`src/rtl/tdc_hit_sequencer.sv`:
```
// TDC input-stage sequencer: arm, timestamp, tap latch strobe, chain clear, dead time.
// Optional ARMED watchdog is built when TDC_ARM_TIMEOUT_EN is defined.
module tdc_hit_sequencer #(
    parameter int COARSE_W       = 16,
    parameter int SYNC_STAGES    = 2,
    parameter int CLR_CYCLES     = 2,
    parameter int DEAD_CYCLES    = 4,
    parameter int DROP_W         = 8,
    parameter int TIMEOUT_CYCLES = 1024
) (
    input  logic                clk,
    input  logic                iRst,
    input  logic                iEnable,
    input  logic                iHitFlag,
    input  logic                iReady,
    output logic                oArm,
    output logic                oLatch,
    output logic                oChainClr,
    output logic                oValid,
    output logic [COARSE_W-1:0] oCoarse,
    output logic                oDrop,
    output logic [DROP_W-1:0]   oDropCnt,
    output logic                oTimeout
);

    typedef enum logic [2:0] {
        IDLE,
        ARMED,
        LATCH,
        CLEAR,
        DEAD
    } seqState_t;

    localparam int PH_MAX = (CLR_CYCLES > DEAD_CYCLES) ? CLR_CYCLES : DEAD_CYCLES;
    localparam int PH_W   = $clog2(PH_MAX + 1);

    generate
        if (SYNC_STAGES < 2) begin : gBadSync
            $error("SYNC_STAGES must be at least 2");
        end
        if (CLR_CYCLES < 1) begin : gBadClr
            $error("CLR_CYCLES must be at least 1");
        end
        if (TIMEOUT_CYCLES < 1) begin : gBadTimeout
            $error("TIMEOUT_CYCLES must be at least 1");
        end
    endgenerate

    seqState_t state;
    seqState_t stateNext;

    logic [COARSE_W-1:0]    coarseCnt;
    logic [COARSE_W-1:0]    capCnt;
    logic [SYNC_STAGES-1:0] syncQ;
    logic                   syncPrev;
    logic                   hitDet;
    logic [PH_W-1:0]        phaseCnt;
    logic                   slotFree;

    always_ff @(posedge clk or negedge iRst) begin
        if (!iRst) begin
            coarseCnt <= '0;
        end else if (iEnable) begin
            coarseCnt <= coarseCnt + COARSE_W'(1);
        end
    end

    // Edge detector tracks the flag in every state so a held flag never re-triggers.
    always_ff @(posedge clk or negedge iRst) begin
        if (!iRst) begin
            syncQ    <= '0;
            syncPrev <= 1'b0;
            hitDet   <= 1'b0;
        end else begin
            syncQ    <= {syncQ[SYNC_STAGES-2:0], iHitFlag};
            syncPrev <= syncQ[SYNC_STAGES-1];
            hitDet   <= syncQ[SYNC_STAGES-1] & ~syncPrev;
        end
    end

`ifdef TDC_ARM_TIMEOUT_EN
    localparam int WD_W = $clog2(TIMEOUT_CYCLES + 1);

    logic [WD_W-1:0] wdCnt;
    logic            wdExpired;
    logic            timeoutFire;
    logic            timeoutQ;

    assign wdExpired = (state == ARMED) &&
                       (wdCnt == WD_W'(TIMEOUT_CYCLES - 1));

    always_ff @(posedge clk or negedge iRst) begin
        if (!iRst) begin
            wdCnt    <= '0;
            timeoutQ <= 1'b0;
        end else begin
            wdCnt    <= (state == ARMED) ? wdCnt + WD_W'(1) : '0;
            timeoutQ <= timeoutFire;
        end
    end

    assign oTimeout = timeoutQ;
`else
    assign oTimeout = 1'b0;
`endif

    always_comb begin
        stateNext = state;
`ifdef TDC_ARM_TIMEOUT_EN
        timeoutFire = 1'b0;
`endif
        unique case (state)
            IDLE: begin
                if (iEnable) begin
                    stateNext = ARMED;
                end
            end
            ARMED: begin
                if (hitDet) begin
                    stateNext = LATCH;
                end else if (!iEnable) begin
                    stateNext = IDLE;
`ifdef TDC_ARM_TIMEOUT_EN
                end else if (wdExpired) begin
                    stateNext   = CLEAR;
                    timeoutFire = 1'b1;
`endif
                end
            end
            LATCH: begin
                stateNext = CLEAR;
            end
            CLEAR: begin
                if (phaseCnt == PH_W'(CLR_CYCLES - 1)) begin
                    if (DEAD_CYCLES == 0) begin
                        stateNext = iEnable ? ARMED : IDLE;
                    end else begin
                        stateNext = DEAD;
                    end
                end
            end
            DEAD: begin
                if (phaseCnt == PH_W'(DEAD_CYCLES - 1)) begin
                    stateNext = iEnable ? ARMED : IDLE;
                end
            end
            default: begin
                stateNext = IDLE;
            end
        endcase
    end

    always_ff @(posedge clk or negedge iRst) begin
        if (!iRst) begin
            state    <= IDLE;
            phaseCnt <= '0;
            capCnt   <= '0;
        end else begin
            state <= stateNext;
            if ((stateNext != state) || !((state == CLEAR) || (state == DEAD))) begin
                phaseCnt <= '0;
            end else begin
                phaseCnt <= phaseCnt + PH_W'(1);
            end
            if ((state == ARMED) && hitDet) begin
                capCnt <= coarseCnt;
            end
        end
    end

    // The slot is reusable in the same cycle the held event is taken.
    assign slotFree = !oValid || iReady;

    always_ff @(posedge clk or negedge iRst) begin
        if (!iRst) begin
            oValid   <= 1'b0;
            oCoarse  <= '0;
            oDrop    <= 1'b0;
            oDropCnt <= '0;
        end else begin
            oDrop <= 1'b0;
            if ((state == LATCH) && slotFree) begin
                oValid  <= 1'b1;
                oCoarse <= capCnt;
            end else if (oValid && iReady) begin
                oValid <= 1'b0;
            end
            if ((state == LATCH) && !slotFree) begin
                oDrop <= 1'b1;
                if (oDropCnt != '1) begin
                    oDropCnt <= oDropCnt + DROP_W'(1);
                end
            end
        end
    end

    assign oArm      = (state == ARMED);
    assign oLatch    = (state == LATCH);
    assign oChainClr = (state == CLEAR);

endmodule

```
`config.mk`:
```
export PLATFORM = asap7
export DESIGN_NAME = tdc_hit_sequencer
export DESIGN_NICKNAME = d
export VERILOG_FILES = /design/src/rtl/tdc_hit_sequencer.sv
export SDC_FILE = /design/constraint.sdc
export NUM_CORES = 1
export LEC_CHECK = 0
export ABC_AREA = 1
export BUFFER_PORTS_ARGS = -buffer_cell BUFx2_ASAP7_75t_R
export CORE_ASPECT_RATIO = 0.5
export CORE_MARGIN = 1.5
export CORE_UTILIZATION = 40
export CORNER = TC
export DETAILED_ROUTE_END_ITERATION = 10
export PLACE_DENSITY = 0.69
export SYNTH_ARGS = -nofsm -noshare
export SYNTH_HDL_FRONTEND = slang
export SYNTH_SLANG_ARGS = --single-unit
```
`constraint.sdc`:
```
# times in ps, capacitances in fF
create_clock -name clk -period 285 [get_ports clk]
set_input_delay 28.5 -clock clk [delete_from_list [all_inputs] [get_ports clk]]
set_output_delay 28.5 -clock clk [all_outputs]
set_load 1 [all_outputs]
```
==> flow_summary.ini, run 1 <==
[status]
status = completed

[drt]
routed-wl-m3_um = 335
vias_per_cell = 5.803
drtPass1Iterations = 4
m2_length_um = 317
route.m4.wl_um = 55
detail-route-antenna-nets = 0
routed_wl_um = 731
remaining_drc_errors = 0
vias = 2861
wire_per_inst_um = 1.483
drtIter0Drc = 70

[synth]
synth.area.top_cells = DFFASRHQNx1 54%, NOR2x1 5.9%, NAND2x1 5.3%, INVx1 5.1%, AO21x1 4.2%
syn_inst = 312
ys_warn_count = 1
synth_cell_types = 28
syn_avg_cell_area_um2 = 0.1525
syn_area_um2 = 47.59
yosysTopAreaCell = DFFASRHQNx1
synth_seq_cells = 68
synth-seq-area-share_pct = 54.17
synth_top_area_share_pct = 54.17

[timing]
setup_viol = 0
hold_viol_final = 0
slew_headroom_pct = 68.11
period_needed_ps = 273.8
slew_viol_final = 0
worst_pin_slew_ps = 102.0
hold_slack_ps = 1.325
fin_skew_ps = 3.818
grt_setup_unrepaired = no
worst_slack_ps = 11.22
max_clock_freq_ghz = 3.653
timing.final.crit_share_pct = 96.06

[critical_path]
critPathArrivalTime_ps = 318
critPathMaxFanout = 10
crit_path_end_kind = flop
slowest_stage = DFFASRHQNx1
cp_top_family = simple AND/OR/NAND/NOR gates
path_cells = INVx4 > NOR2x2 > NAND2x2 > INVx4 > AND3x1 > INVx5 > AOI21x1 > AOI21x1 > NOR2x2
critPathBufInv = 3
crit_required_ps = 330
crit_type = flop to flop
critPathLaunchType = flop
cpPeakStageDelay_ps = 72

[clocking]
cts_root_buf = BUFx4
cts_made_buffers = 9
cts_sinks = 68
clkTransAtPathRegs_ps = 20
cts.htree.levels = 3
cts_tree = done
cts.path.max_buffers = 2
clock_latency_ps = 62
cts_resized = 0

[min_path]
hp-class = primary input to asynchronous set/reset pin

[grt]
grt_pass1_wl_um = 1243
grt_pass1_vias = 2642
grt_max_degree = 46
track_usage_pct = 4.867
overflow = 0

[power_and_ir_drop]
power_density_nw_per_um2 = 19720
p_leak_nw = 37.94
irDropWorstVdd_uv = 5110

[floorplan]
placement_rows = 28
die-area_um2 = 197.4
core_um2 = 116.3
initial_core_util_pct = 40.90
ios = 35
die_y_um = 10.71
die_x_um = 18.43

[place]
post-place-ws_ps = 5.390
io_buffer_count = 33
dp.final_hpwl_um = 550.3
gp_congestion = 0.5296

[cells_and_area]
most-common-layout-cells = 68 x DFFASRHQNx1, 68 x TIEHIx1, 56 x INVx1
n_antenna_cell = 0
final_util_pct = 49.26
nets = 437
area_growth_syn_to_layout_pct = 20.44
drive_gt1_share_pct = 27.23

[job]
maxCapViolCount = 0
per-layer routing:
layer / part of all wire, % / track usage (%)
M6: 0 / 0
M7: 0 / 0
M3: 46 / 8.845
M2: 43 / 11.52
M4: 7.5 / 2.120
M5: 3.0 / 1.385
report_power, final:
part / switching (mW) / total [mW] / leakage, nW / internal [mW]
combinational: 0.231 / 0.469 / 24.1 / 0.237
clock: 0.0924 / 0.203 / 2.20 / 0.111
sequential: 0.0684 / 0.458 / 11.6 / 0.390
metrics by stage:
step / TNS (ps) / std cells / instance area, um2 / power, mW
after floorplan: -0.03114 / 379 / 50.52 / 0.8231
after global placement: 0 / 469 / 54.91 / 0.9316
after detailed placement: 0 / 469 / 54.91 / 0.9360
after CTS: 0 / 491 / 57.14 / 1.139
after global routing: 0 / 493 / 57.31 / 1.178
final: 0 / 493 / 57.31 / 1.130
logic make-up after synthesis:
kind of cell,Yosys count,share of synthesized area [%]
AO/OA/AOI/OAI,60,12.90
XOR/XNOR,14,4.749
AND/OR/NAND/NOR,96,20.19
other,2,0.1838
buffers and inverters,72,7.812
flip-flops,68,54.17
sequential cells by signal, summed over array words and instances, names as in the netlist:
signal,count
oValid,1
oDropCnt,8
oDrop,1
oCoarse,16
coarseCnt,16
capCnt,16
hitDet,1
phaseCnt,3
state,3
syncQ,2
syncPrev,1
tightest hold or removal path, stage by stage:
cell,delay (ps)
BUFx2,13
BUFx2,19
BUFx6f,34
cells in the mapped netlist, drive strengths merged:
cell       count
OAI21          6
NOR2          35
AOI21         11
TIELO          1
XNOR2          2
NAND3          6
AND2          10
AND3           5
BUF           11
AO32           2
DFFASRHQN     68
AOI211         1
NAND2         30
NOR3           7
INV           61
OR3            2
AND4           1
AO21          23
OA21          17
XOR2          12
TIEHI          1
area by class of cell:
type	count	area, um2
clock buffers	16	1.793
fillers	592	59.03
inverters	61	2.843
multi-input cells	170	18.01
flip-flops and latches	68	25.78
well taps	56	1.633
tie cells	69	3.018
repair buffers	53	4.243
timing repair:
| action | CTS | global route |
|---|---|---|
| setup endpoints to repair | 0 | 5 |
| hold buffers | 6 | 0 |
| hold endpoints to repair | 25 | 0 |
| setup buffers | 0 | 2 |
worst paths after layout:
path / from / end / slack, ps / cells past startpoint
min reg2reg: syncQ[0] / syncQ[1] / 45 / 1
min in group clk: iEnable / coarseCnt[13] / 2 / 4
max reg2reg: state[2] / oDropCnt[1] / 11 / 9
max: state[2] / oDropCnt[1] / 11 / 9
max in group asynchronous: iRst / coarseCnt[15] / 240 / 3
min: iRst / coarseCnt[13] / 1 / 3
(Power assumes the default switching activity.)
==> inputs of run 2 (changes only) <==
--- a/config.mk
+++ b/config.mk
@@ -13,6 +13,7 @@
 export CORNER = TC
 export DETAILED_ROUTE_END_ITERATION = 10
 export PLACE_DENSITY = 0.69
+export REMOVE_ABC_BUFFERS = 1
 export SYNTH_ARGS = -nofsm -noshare
 export SYNTH_HDL_FRONTEND = slang
 export SYNTH_SLANG_ARGS = --single-unit
==> flow_summary.ini, run 2 (synthesis results as in run 1) <==
[critical_path]
crit_type = flop to flop
cpPeakStageDelay_ps = 67
critPathLaunchType = flop
path_cells = NOR2x1 > NAND2x1 > NOR2x1 > AND4x2 > AOI21x1 > BUFx3 > OAI21x1
r2r-start = oDropCnt[1]
crit_path_end_kind = flop
crit_required_ps = 331
critPathArrivalTime_ps = 306
critPathMaxFanout = 5
slowest_stage = DFFASRHQNx1
crit_start = oDropCnt[1]
critPathMostFrequentCell = NOR2x1

[floorplan]
die-area_um2 = 197.4
placement_rows = 28
core_um2 = 116.3
ios = 35
die_y_um = 10.71
initial_core_util_pct = 40.90
die_x_um = 18.43

[cells_and_area]
reg.largest.list = capCnt (16), coarseCnt (16), oCoarse (16)
nets = 435
area_growth_syn_to_layout_pct = 20.50
most-common-layout-cells = 68 x DFFASRHQNx1, 68 x TIEHIx1, 56 x INVx1
final_util_pct = 49.29
drive_gt1_share_pct = 26.67
n_antenna_cell = 0

[drt]
routed_wl_um = 731
remaining_drc_errors = 0
drtPass1Iterations = 3
detail-route-antenna-nets = 0
vias = 2857
vias_per_cell = 5.819
wire_per_inst_um = 1.489
drtIter0Drc = 40

[timing]
hold_viol_final = 0
setup_viol = 0
timing.final.crit_share_pct = 91.34
worst_pin_slew_ps = 126.8
grt_setup_unrepaired = no
slew_headroom_pct = 60.37
period_needed_ps = 260.3
slew_viol_final = 0
max_clock_freq_ghz = 3.842
fin_skew_ps = 3.917
hold_slack_ps = 0.4335

[min_path]
hp-class = primary input to asynchronous set/reset pin

[place]
io_buffer_count = 33
gp_congestion = 0.5503
dp.final_hpwl_um = 508.6

[clocking]
cts.htree.levels = 3
cts.path.max_buffers = 2
cts_sinks = 68
clkTransAtPathRegs_ps = 21
cts_made_buffers = 9
cts_resized = 0
cts_root_buf = BUFx4
cts_tree = done
clock_latency_ps = 63

[power_and_ir_drop]
p_leak_nw = 37.79
power_density_nw_per_um2 = 19930
irDropWorstVdd_uv = 4570

[grt]
grt_max_degree = 69
grt_pass1_wl_um = 1233
grt_pass1_vias = 2695
overflow = 0
track_usage_pct = 4.841

[status]
status = completed

[job]
maxCapViolCount = 0
-- run 2: timing repair --
action                                 in CTS  in global routing
setup endpoints to repair                   0                  6
setup buffers                               0                  1
endpoints found under the hold margin      71                  0
hold buffers                                6                  0
-- run 2: cell type report --
class | instances | area [um2]
clock inverter | 2 | 0.1604
tap | 56 | 1.633
fill | 605 | 59.01
timing repair buffer | 50 | 4.039
multi-input combinational | 171 | 18.12
inverter | 61 | 2.843
sequential | 68 | 25.78
clock buffer | 14 | 1.750
tie | 69 | 3.018
-- run 2: critical path, delay by kind of cell (launching register included) --
family | cells | cell delay [ps]
buffers and inverters | 1 | 29
AND/OR/NAND/NOR | 4 | 108
flip-flops | 1 | 67
AO/OA/AOI/OAI | 2 | 39
-- run 2: worst paths after layout --
path / end / slack [ps] / depth (start not counted)
hold reg to reg: syncQ[1] / 44 / 1
setup reg to reg: oDropCnt[2] / 25 / 7
max in group asynchronous: capCnt[12] / 242 / 3
setup / recovery: oDropCnt[2] / 25 / 7
min in group clk: oValid / 10 / 4
hold / removal: oDropCnt[4] / 0.4 / 3
-- run 2: metal layers --
layer | GRT usage (%) | wire, um | share of wire, % | vias up
M6 | 0 | 0 | 0 | 0
M2 | 10.41 | 295 | 40 | 1603
M1 | - | - | - | 1119
M7 | 0 | 0 | 0 | -
M5 | 1.705 | 28 | 3.8 | 0
M3 | 9.526 | 359 | 49 | 100
M4 | 2.041 | 48 | 6.6 | 35
-- run 2: power by group --
| group | internal (mW) | switching, mW | leakage (nW) |
|---|---|---|---|
| Sequential | 0.390 | 0.0689 | 11.6 |
| Clock | 0.115 | 0.0990 | 2.41 |
| Combinational | 0.238 | 0.232 | 23.7 |
-- run 2: per-stage QoR --
stage	setup slack (ps)	power [mW]	cells	setup TNS (ps)	cell area (um2)
final	24.69	1.143	491	0	57.34
after global routing	14.71	1.192	491	0	57.34
after CTS	4.193	1.150	489	0	57.14
after detailed placement	5.650	0.9363	467	0	54.79
after global placement	8.536	0.9311	467	0	54.79
after floorplan	-1.429	0.8101	368	-1.429	49.64
==> inputs of run 3 (changes only) <==
--- a/config.mk
+++ b/config.mk
@@ -9,10 +9,10 @@
 export BUFFER_PORTS_ARGS = -buffer_cell BUFx2_ASAP7_75t_R
 export CORE_ASPECT_RATIO = 0.5
 export CORE_MARGIN = 1.5
-export CORE_UTILIZATION = 40
+export CORE_UTILIZATION = 47
 export CORNER = TC
 export DETAILED_ROUTE_END_ITERATION = 10
-export PLACE_DENSITY = 0.69
+export PLACE_DENSITY = 0.77
 export REMOVE_ABC_BUFFERS = 1
 export SYNTH_ARGS = -nofsm -noshare
 export SYNTH_HDL_FRONTEND = slang
==> flow_summary.ini, run 3 (synthesis results as in run 1) <==
[drt]
vias_per_cell = 5.949
routed_wl_um = 733
drtIter0Drc = 79
route.m4.wl_um = 63
routed-wl-m3_um = 352
drtPass1Iterations = 2
detail-route-antenna-nets = 0
remaining_drc_errors = 0
wire_per_inst_um = 1.499
m2_length_um = 295
vias = 2909

[critical_path]
crit_required_ps = 332
critPathArrivalTime_ps = 305
crit_path_end_kind = flop
reg2reg_to = oDropCnt[1]
r2r-start = oDropCnt[0]
worst_r2r_path_depth = 7
critPathMaxFanout = 5
critPathLaunchType = flop
crit_start = oDropCnt[0]
r2r_slack_ps = 27
crit_type = flop to flop

[floorplan]
die_y_um = 10.12
core_um2 = 95.86
die-area_um2 = 174.3
ios = 35
die_x_um = 17.23
initial_core_util_pct = 49.64
placement_rows = 25

[grt]
track_usage_pct = 5.507
grt_pass1_wl_um = 1224
grt_pass1_vias = 2694
overflow = 0
grt_max_degree = 42

[clocking]
cts.htree.levels = 3
cts.path.max_buffers = 2
cts_tree = done
cts_sinks = 68
cts_resized = 0
cts_made_buffers = 9
clock_latency_ps = 63
clkTransAtPathRegs_ps = 21
cts_root_buf = BUFx4

[cells_and_area]
fillers = 504
area_growth_syn_to_layout_pct = 20.77
n_antenna_cell = 0
most-common-layout-cells = 68 x DFFASRHQNx1, 68 x TIEHIx1, 56 x INVx1
nets = 439
final_util_pct = 59.95
drive_gt1_share_pct = 27.33
fin_cells = 489
reg.largest.list = capCnt (16), coarseCnt (16), oCoarse (16)

[min_path]
worstHoldStart = iReady
hp-class = primary input to flop
min_to = oValid
whs_path_depth = 4

[timing]
timing.final.crit_share_pct = 90.59
fin_skew_ps = 4.084
period_needed_ps = 258.2
setup_viol = 0
slew_viol_final = 0
grt_setup_unrepaired = no
hold_slack_ps = 10.79
hold_viol_final = 0
max_clock_freq_ghz = 3.873
slew_headroom_pct = 76.19
worst_pin_slew_ps = 76.19

[place]
dp.final_hpwl_um = 518.1
gp_congestion = 0.5301
dpl.cell_count = 461
io_buffer_count = 33

[power_and_ir_drop]
power_switching_mw = 0.4009
power_density_nw_per_um2 = 19880
p_comb_share_pct = 41.3
seq_power_share_pct = 40.0
sw_frac_of_total_pct = 35.09
share_clk_of_total_power_pct = 18.7
p_leak_nw = 38.15
internal-power_mw = 0.7414
irDropWorstVdd_uv = 4985

[job]
maxCapViolCount = 0

[status]
status = completed
## run 3: worst max-delay path by stage
stage	to	slack, ps	cells past startpoint
floorplan	oDropCnt[0]	-1	8
global placement	oDropCnt[0]	10	8
detailed placement	oDropCnt[0]	6	8
CTS	oDropCnt[1]	6	9
global route	oDropCnt[1]	16	7
finish	oDropCnt[1]	27	7
## run 3: critical path, cell delays in order, from the launching register on
cell and delay, ps:
DFFASRHQNx1 66, NOR2x1 25, NAND2x1 18, NOR2x1 20, AND4x2 46, AOI21x1 25, AND2x2 32, NOR2x2 10
## run 3: metrics by stage
step                cell area (um2)  power [mW]  TNS, ps  setup slack, ps
floorplan                     49.64      0.8101   -1.429           -1.429
global placement              54.62      0.9276        0            9.905
detailed placement            54.62      0.9330        0            6.382
CTS                           57.18       1.148        0            5.742
global route                  57.47       1.189        0            15.81
finish                        57.47       1.142        0            26.82
## run 3: final cells by class
class	instances	area [um2]	area share, %
Tap cell	50	1.458	2.537
Inverter	61	2.843	4.947
Timing Repair Buffer	54	4.345	7.560
Clock inverter	2	0.1604	0.2790
Multi-Input combinational cell	171	18.12	31.53
Clock buffer	14	1.750	3.044
Tie cell	69	3.018	5.251
Sequential cell	68	25.78	44.85
## run 3: timing repair
action	in CTS	in global routing
endpoints found under the setup margin	0	6
setup buffers	0	2
hold endpoints to repair	30	0
hold buffers	9	0
## run 3: power by group through the flow
| stage | clock network [mW] | logic (mW) | registers, mW |
|---|---|---|---|
| after floorplan | 0 | 0.347 | 0.463 |
| after global placement | 0 | 0.465 | 0.463 |
| after detailed placement | 0 | 0.469 | 0.464 |
| after CTS | 0.217 | 0.474 | 0.457 |
| after global routing | 0.227 | 0.500 | 0.462 |
| final | 0.214 | 0.472 | 0.457 |
## run 3: layer usage
layer	part of all wire, %	global-route usage, %	vias up
M1	-	-	1128
M2	40	12.22	1613
M3	48	10.17	140
M4	8.6	2.751	28
M5	3.1	1.843	0
M6	0	0	0
M7	0	0	-
